## src/rtl/mul_add_nat_seq_if.sv

```systemverilog
// Operand/result bundle for mul_add_nat_seq: soc/x/y/c from the consumer, eoc/m back.
// master = consumer side, slave = the multiply-add block.
interface mul_add_nat_seq_if #(
    parameter int N = 4,
    parameter int M = 4
);
    logic             soc;
    logic [N-1:0]     x;
    logic [M-1:0]     y;
    logic [N-1:0]     c;
    logic             eoc;
    logic [N+M-1:0]   m;

    modport master (output soc, x, y, c, input eoc, m);
    modport slave  (input soc, x, y, c, output eoc, m);
endinterface

```

## src/rtl/mul_add_nat_seq.sv

```systemverilog
// Sequential shift-and-add m = x*y + c, one multiplier bit per clock.
// Optional macro MUL_ADD_SEQ_EARLY_EXIT_EN stops as soon as the remaining multiplier is zero.
module mul_add_nat_seq #(
    parameter int N = 4,
    parameter int M = 4
) (
    input  logic                 clock,
    input  logic                 reset,
    mul_add_nat_seq_if.slave     bus,
    output logic [1:0]           dbg_state
);
    localparam int W  = N + M;
    localparam int CW = $clog2(M + 1);

    // Handshake: consumer raises soc and holds it until eoc falls; it then drops
    // soc and may start again only once eoc is back high. soc seen while busy is
    // never a restart; it only keeps the block parked in WAIT after termination.
    typedef enum logic [1:0] {IDLE = 2'd0, CALC = 2'd1, WAIT = 2'd2} state_t;

    state_t         state, state_nxt;
    logic [W-1:0]   xs;
    logic [W-1:0]   acc;
    logic [M-1:0]   ys;
    logic [CW-1:0]  cnt;
    logic           eoc_q;

    logic [CW-1:0]  cnt_step;
    logic [M-1:0]   ys_shift;
    logic           last_step;

    assign cnt_step = cnt + 1'b1;
    assign ys_shift = ys >> 1;

`ifdef MUL_ADD_SEQ_EARLY_EXIT_EN
    assign last_step = (cnt_step == CW'(M)) || (ys_shift == '0);
`else
    assign last_step = (cnt_step == CW'(M));
`endif

    always_comb begin
        state_nxt = state;
        case (state)
            IDLE: if (bus.soc) state_nxt = CALC;
            CALC: if (last_step) state_nxt = bus.soc ? WAIT : IDLE;
            WAIT: if (!bus.soc) state_nxt = IDLE;
            default: state_nxt = IDLE;
        endcase
    end

    always_ff @(posedge clock or posedge reset) begin
        if (reset) state <= IDLE;
        else       state <= state_nxt;
    end

    // eoc is registered from the next state so it lines up with the state register.
    always_ff @(posedge clock or posedge reset) begin
        if (reset) begin
            xs    <= '0;
            ys    <= '0;
            acc   <= '0;
            cnt   <= '0;
            eoc_q <= 1'b1;
        end else begin
            eoc_q <= (state_nxt == IDLE);
            case (state)
                IDLE: begin
                    if (bus.soc) begin
                        xs  <= W'(bus.x);
                        ys  <= bus.y;
                        acc <= W'(bus.c);
                        cnt <= '0;
                    end
                end
                CALC: begin
                    if (ys[0]) acc <= acc + xs;
                    xs  <= xs << 1;
                    ys  <= ys_shift;
                    cnt <= cnt_step;
                end
                default: ;
            endcase
        end
    end

    assign bus.eoc   = eoc_q;
    assign bus.m     = acc;
    assign dbg_state = state;
endmodule

```

## src/flat_wrapper.sv

```systemverilog
// flat-port wrapper written by rule: the top's interface ports become plain ports
module mul_add_nat_seq_flat 
#(
    parameter int N = 4,
    parameter int M = 4
)
  (clock, reset, dbg_state, bus_soc, bus_x, bus_y, bus_c, bus_eoc, bus_m);
  mul_add_nat_seq_if #(.N(N), .M(M)) bus_i ();
  input  logic clock;
  input  logic reset;
  output logic [1:0] dbg_state;
  input wire logic [$bits(bus_i.soc)-1:0] bus_soc;
  input wire logic [$bits(bus_i.x)-1:0] bus_x;
  input wire logic [$bits(bus_i.y)-1:0] bus_y;
  input wire logic [$bits(bus_i.c)-1:0] bus_c;
  output wire logic [$bits(bus_i.eoc)-1:0] bus_eoc;
  output wire logic [$bits(bus_i.m)-1:0] bus_m;
  assign bus_i.soc = bus_soc;
  assign bus_i.x = bus_x;
  assign bus_i.y = bus_y;
  assign bus_i.c = bus_c;
  assign bus_eoc = bus_i.eoc;
  assign bus_m = bus_i.m;
  mul_add_nat_seq #(.N(N), .M(M)) u_core (.clock(clock), .reset(reset), .bus(bus_i), .dbg_state(dbg_state));
endmodule
```

## config.mk

```make
export PLATFORM = ihp-sg13g2
export DESIGN_NAME = mul_add_nat_seq_flat
export DESIGN_NICKNAME = d
export VERILOG_FILES = /design/src/rtl/mul_add_nat_seq_if.sv /design/src/rtl/mul_add_nat_seq.sv /design/src/flat_wrapper.sv
export SDC_FILE = /design/constraint.sdc
export NUM_CORES = 1
export LEC_CHECK = 0
export BUFFER_PORTS_ARGS = -buffer_cell sg13g2_buf_2
export CORE_MARGIN = 20
export CORE_UTILIZATION = 50
export DETAILED_ROUTE_END_ITERATION = 8
export PLACE_DENSITY = 0.8
export SLEW_MARGIN = 20
export SYNTH_ARGS = -nofsm -noshare
export SYNTH_HDL_FRONTEND = slang
export SYNTH_SLANG_ARGS = --single-unit
```

## constraint.sdc

```tcl
create_clock -name clock -period 3.35 [get_ports clock]
set_input_delay 0.5025 -clock clock [delete_from_list [all_inputs] [get_ports clock]]
set_output_delay 0.5025 -clock clock [all_outputs]
set_load 0.01 [all_outputs]
```

==> results of run 1 <==
-- through the flow --
step                hold slack [ns]  setup WS (ns)
finish                        0.306           2.00
detailed placement            0.282           2.02
CTS                           0.297           2.01
global route                  0.318           1.90
floorplan                     0.264           2.19
global placement              0.281           2.06
-- worst max-delay path, cell delays in order (launching register included) --
cell,delay [ns]
sg13g2_dfrbpq_1,0.24
sg13g2_a22oi_1,0.15
sg13g2_or3_1,0.14
sg13g2_nand3_1,0.11
sg13g2_a221oi_1,0.23
sg13g2_nand2b_1,0.13
sg13g2_mux2_1,0.17
sg13g2_nand3_1,0.06
-- registers in the layout, summed over array words and instances, names as in the netlist --
name / flops
u_core.dbg_state: 2
u_core.cnt: 3
u_core.bus.eoc: 1
u_core.ys: 4
u_core.bus.m: 8
u_core.xs: 8
-- cells by family (layout without fill, tap and decap cells) --
logic type	after synthesis	count (layout)
AO/OA/AOI/OAI	58	58
multiplexers	2	2
buffers and inverters	24	60
flip-flops	26	26
XOR/XNOR	5	5
AND/OR/NAND/NOR	66	66
-- cells in the mapped netlist --
| library cell | count |
|---|---|
| sg13g2_a21o_1 | 4 |
| sg13g2_a21oi_1 | 7 |
| sg13g2_a221oi_1 | 3 |
| sg13g2_a22oi_1 | 23 |
| sg13g2_and2_1 | 2 |
| sg13g2_buf_1 | 4 |
| sg13g2_buf_2 | 1 |
| sg13g2_buf_8 | 2 |
| sg13g2_dfrbpq_1 | 26 |
| sg13g2_inv_1 | 17 |
| sg13g2_mux2_1 | 2 |
| sg13g2_nand2_1 | 22 |
| sg13g2_nand2b_1 | 3 |
| sg13g2_nand3_1 | 7 |
| sg13g2_nand3b_1 | 6 |
| sg13g2_nand4_1 | 1 |
| sg13g2_nor2_1 | 15 |
| sg13g2_nor2b_1 | 1 |
| sg13g2_nor2b_2 | 1 |
| sg13g2_nor3_1 | 2 |
| sg13g2_o21ai_1 | 21 |
| sg13g2_or2_1 | 4 |
| sg13g2_or2_2 | 1 |
| sg13g2_or3_1 | 1 |
| sg13g2_xnor2_1 | 2 |
| sg13g2_xor2_1 | 3 |
-- path summary, 6_finish.rpt --
kind                                     startpoint                           to  slack [ns]  cells after the start
max                        u_core.xs[1]$_DFFE_PP0P_  u_core.bus.m[7]$_DFFE_PP0P_        2.00                      7
min                        u_core.ys[1]$_DFFE_PP0P_     u_core.ys[1]$_DFFE_PP0P_        0.31                      2
max reg2reg                u_core.xs[1]$_DFFE_PP0P_  u_core.bus.m[7]$_DFFE_PP0P_        2.00                      7
min reg2reg                u_core.ys[1]$_DFFE_PP0P_     u_core.ys[1]$_DFFE_PP0P_        0.31                      2
max in group asynchronous                     reset     u_core.xs[5]$_DFFE_PP0P_        2.29                      4
min in group asynchronous                     reset     u_core.ys[3]$_DFFE_PP0P_        0.58                      2
-- power by group --
part / switching [mW] / internal [mW] / total [mW]
Clock: 0.0658 / 0.0570 / 0.123
Sequential: 0.0952 / 0.584 / 0.679
Combinational: 0.226 / 0.175 / 0.401
Total: 0.387 / 0.817 / 1.20
-- layout make-up --
class                      count  area, um^2  area share
clock inverter                 2        10.9     0.00359
clock buffer                   5        72.6      0.0240
inverter                      17        92.5      0.0306
sequential                    26        1270       0.421
multi-input combinational    131        1270       0.420
timing repair buffer          36         307       0.101
-- layer usage --
metal,GRT usage,up-vias,share of wire
Metal4,0.00152,0,0.043
Metal5,0,-,0
Metal1,-,729,-
Metal2,0.163,668,0.55
Metal3,0.0835,48,0.41
==> flow_summary.toml, run 1 <==
[floorplan]
floorplan.tapcells = 0
num_io_pins = 26
die-height_um = 114
start_util = 0.545
die-area_mm2 = 0.0130
core_mm2 = 0.00500
fp-row-count = 18
die_w_um = 114

[pwr]
power.total_mw = 1.20
total_leakage_power_nw = 134
power_density_mw_per_mm2 = 397
worst_ir_drop_vdd_mv = 2.85

[sta]
rsz_0062_raised_after_global_routing = "no"
drv_fanout = 0
max_clock_freq_mhz = 739
drv_slew = 0
finalClockSkew_ns = 0.00748
finalCriticalPeriod_ns = 1.35
fin_setup_tns_ns = 0
final_min_period_over_clock_period = 0.404
worst_slew_pin_slew_ns = 0.366
setup_viol_count_final = 0
final_hold_viol_count = 0
maxSlewHeadroom = 0.854

[clock_network]
cts.repair_timing.setup_buffer_count = 0
clkTransAtPathRegs_ns = 0.05
cts_tree = "done"
root_buffer = "sg13g2_buf_4"
clock_tree.buffer_depth = 2
htree_num_levels = 2
post_cts_hold_buffer_count = 0
insertion_delay_ns = 0.19
post_cts_resized = 0
cts-buffers-inserted = 5
clkSinkCount = 26

[run_status]
status = "completed"

[logic_synthesis]
synth_top_cell_by_area = "sg13g2_dfrbpq_1"
post-synth-top-area-fraction = 0.468
synth_compound_area_frac = 0.220
syn_area_mm2 = 0.00272
synthCells = 181
area_share_of_xor_xnor_cells_in_the_synthesized_design = 0.0267
synth.mux.area_fraction = 0.0133
synth-warning-count = 1
synth_fp_nets = 196
dominant_combinational_cell_family_by_area_after_synthesis = "compound AO/OA/AOI/OAI gates"
synthesis.area_per_instance_um2 = 15.0
ys_types = 26
synth.top_cells.by_area = "sg13g2_dfrbpq_1 47%, sg13g2_a22oi_1 9.2%, sg13g2_o21ai_1 7.0%"
synth_simple_gate_area_share = 0.207
synth.ff_latch_count = 26
yosysSeqAreaShare = 0.468

[drt]
postRouteAntennaNets = 0
drc_markers = 0
routed-wl-metal3_um = 2170
drt_iter0_drc = 99
totalWireLength_um = 5320
detail_route.vias_per_cell = 6.66
routed_length_on_metal2_um = 2920
wl_metal4_um = 227
vias = 1445
drtPass1Iterations = 4
wl_per_cell_um = 24.5

[final_layout]
layout.cells.most_common = "sg13g2_dfrbpq_1"
flow.area_growth_from_synthesis_pct = 11.2
antennaDiodeCount = 0
final-instance-count-excl-fill = 217
post-route-cell-area_mm2 = 0.00303
final_core_util = 0.606
num-nets-final = 232
final_cell_mix = "26 x sg13g2_dfrbpq_1, 25 x sg13g2_buf_2, 23 x sg13g2_a22oi_1, 22 x sg13g2_nand2_1, 21 x sg13g2_o21ai_1"
num-fill-cells = 285
drive_gt1_frac = 0.147

[global_routing]
grt_antenna_before_repair = 0
grt_pass1_wl_um = 8540
first_global_vias = 1392
globalRouteTotalUtil = 0.0594
global_route.overflow_total = 0
grt_start_max_net_pins = 9

[setup_path]
cp_max_fanout = 6
critical_path_arrival_ns = 1.42
cp_data_required_time_ns = 3.42
worst_setup_path_end_kind = "register"
setup.worst_path.start_class = "register"
setup.worst_path.class = "register to register"

[min_path]
hp-class = "register to register"

[run]
max-cap-violations = 0

[place]
placement.io_buffers = 25
place_congestion = 0.522
placement.cell_area_mm2 = 0.00294
place.detailed.hpwl_um = 4270
post-place-cells = 210
Power figures use the tool's default switching activity.
==> inputs of run 2 (changes only) <==
--- a/config.mk
+++ b/config.mk
@@ -9,7 +9,7 @@
 export CORE_MARGIN = 20
 export CORE_UTILIZATION = 50
 export DETAILED_ROUTE_END_ITERATION = 8
-export PLACE_DENSITY = 0.8
+export PLACE_DENSITY = 0.83
 export SLEW_MARGIN = 20
 export SYNTH_ARGS = -nofsm -noshare
 export SYNTH_HDL_FRONTEND = slang
==> constraint.sdc (replaced) <==
create_clock -name clock -period 1.2 [get_ports clock]
set_input_delay 0.18 -clock clock [delete_from_list [all_inputs] [get_ports clock]]
set_output_delay 0.18 -clock clock [all_outputs]
set_load 0.01 [all_outputs]
==> flow_summary.toml, run 2 (synthesis gave the netlist of run 1 again) <==
[run_status]
status = "completed"

[drt]
drc_markers = 0
totalWireLength_um = 4810
detail_route.vias_per_cell = 6.17
wl_per_cell_um = 21.1
drt_iter0_drc = 86
drtPass1Iterations = 4
vias = 1406
postRouteAntennaNets = 0

[sta]
final_min_period_over_clock_period = 0.943
worst_slew_pin_slew_ns = 0.264
drv_slew = 0
finalClockSkew_ns = 0.00490
setup_viol_count_final = 0
final_hold_viol_count = 0
rsz_0062_raised_after_global_routing = "yes"
worst_slack_ns = 0.0688
fin_setup_tns_ns = 0
drv_fanout = 0
finalCriticalPeriod_ns = 1.13
maxSlewHeadroom = 0.895
max_clock_freq_mhz = 884

[global_routing]
grt_antenna_before_repair = 0
grt_util_metal4 = 0
grt_start_max_net_pins = 9
global_route.overflow_total = 0
grt_util_metal3 = 0.0872
grt_pass1_wl_um = 7930
first_global_vias = 1367
globalRoute.busiestLayer = "Metal2"
gr_layer_usage_metal2 = 0.139
globalRouteTotalUtil = 0.0550

[place]
post-place-cells = 215
placement.cell_area_mm2 = 0.00298
placement.io_buffers = 25
dpl_worst_slack_ns = 0.0656
place.detailed.hpwl_um = 3650
place_congestion = 0.508

[setup_path]
setup.worst_path.start_class = "register"
timing.critical_path.slowest_cell_delay_ns = 0.20
crit_path_frequent_cell = "sg13g2_buf_1"
setup.worst_path.class = "register to register"
cp_data_required_time_ns = 1.28
worst_path_dominant_cell_family = "compound AO/OA/AOI/OAI gates"
cp_max_fanout = 3
timing.critical_path.buf_inv = 2
cells_along_the_critical_path = "a22oi_1 > buf_1 > nor2_2 > a221oi_1 > nand2b_1 > buf_1 > a21oi_1 > a21o_1 > nand3_1"
worst_setup_path_end_kind = "register"
critical_path_arrival_ns = 1.21
critPathSlowestCell = "sg13g2_dfrbpq_2"

[clock_network]
post_cts_hold_buffer_count = 0
cts_tree = "done"
insertion_delay_ns = 0.20
clock_tree.buffer_depth = 2
clkSinkCount = 26
htree_num_levels = 2
root_buffer = "sg13g2_buf_4"
cts-buffers-inserted = 5
clkTransAtPathRegs_ns = 0.05

[floorplan]
core_mm2 = 0.00500
die_w_um = 114
start_util = 0.545
floorplan.tapcells = 0
die-height_um = 114
fp-row-count = 18
die-area_mm2 = 0.0130
num_io_pins = 26

[final_layout]
num-nets-final = 243
post-route-cell-area_mm2 = 0.00312
flow.area_growth_from_synthesis_pct = 14.7
layout.cells.most_common = "sg13g2_buf_2"
antennaDiodeCount = 0
final-instance-count-excl-fill = 228
drive_gt1_frac = 0.171
final_cell_mix = "26 x sg13g2_buf_2, 23 x sg13g2_a22oi_1, 22 x sg13g2_nand2_1, 22 x sg13g2_dfrbpq_1"
final_core_util = 0.625

[min_path]
hp-class = "primary input to register"

[pwr]
total_leakage_power_nw = 130
power_density_mw_per_mm2 = 1090
worst_ir_drop_vdd_mv = 13.1

[run]
max-cap-violations = 0
run 2: cell types whose count changed in the layout (fill, tap and decap cells not counted), sizes merged:
cell  previous run  this run
buf             41        52
run 2: area by class of cell:
class / instances / area (um^2)
Inverter: 17 / 92.5
Clock inverter: 2 / 10.9
Timing Repair Buffer: 47 / 388
Clock buffer: 5 / 72.6
Multi-Input combinational cell: 131 / 1280
Sequential cell: 26 / 1280
Fill cell: 278 / 1870
run 2: worst paths after layout:
path / start / end / slack [ns] / depth (start not counted)
setup / recovery: u_core.xs[1]$_DFFE_PP0P_ / u_core.bus.m[6]$_DFFE_PP0P_ / 0.07 / 9
hold / removal: bus_y[0] / u_core.ys[0]$_DFFE_PP0P_ / 0.20 / 3
setup reg to reg: u_core.xs[1]$_DFFE_PP0P_ / u_core.bus.m[6]$_DFFE_PP0P_ / 0.07 / 9
hold reg to reg: u_core.ys[2]$_DFFE_PP0P_ / u_core.ys[2]$_DFFE_PP0P_ / 0.29 / 2
max in group asynchronous: reset / u_core.ys[3]$_DFFE_PP0P_ / 0.61 / 3
min in group asynchronous: reset / u_core.xs[4]$_DFFE_PP0P_ / 0.30 / 2
run 2: what timing repair did:
| item | CTS | global route |
|---|---|---|
| hold endpoints to repair | 0 | 0 |
| setup buffers | 0 | 6 |
| gates resized for setup | 0 | 6 |
| endpoints found under the setup margin | 0 | 2 |
run 2: worst register-to-register path: cells and delay by family, from the launching register on:
| family | cells | stage delay [ns] |
|---|---|---|
| AOI/OAI and AO/OA | 4 | 0.46 |
| DFF | 1 | 0.20 |
| buffers and inverters | 2 | 0.19 |
| and+or+nand+nor | 3 | 0.19 |
run 2: power by group:
group	switching [mW]	internal [mW]
Sequential	0.239	1.64
Combinational	0.631	0.537
Clock	0.184	0.159
Total	1.05	2.34
run 2: metrics by stage:
stage,hold WS (ns),power (mW)
CTS,0.190,3.36
detailed placement,0.282,3.01
finish,0.202,3.39
floorplan,0.264,2.68
global route,0.189,3.63
global placement,0.275,2.98
run 2: routing by layer:
layer   routed length (um)  vias to the layer above
Metal5                  15                        -
Metal4                 157                        3
Metal3                2060                       30
Metal2                2580                      626
Metal1                   -                      747
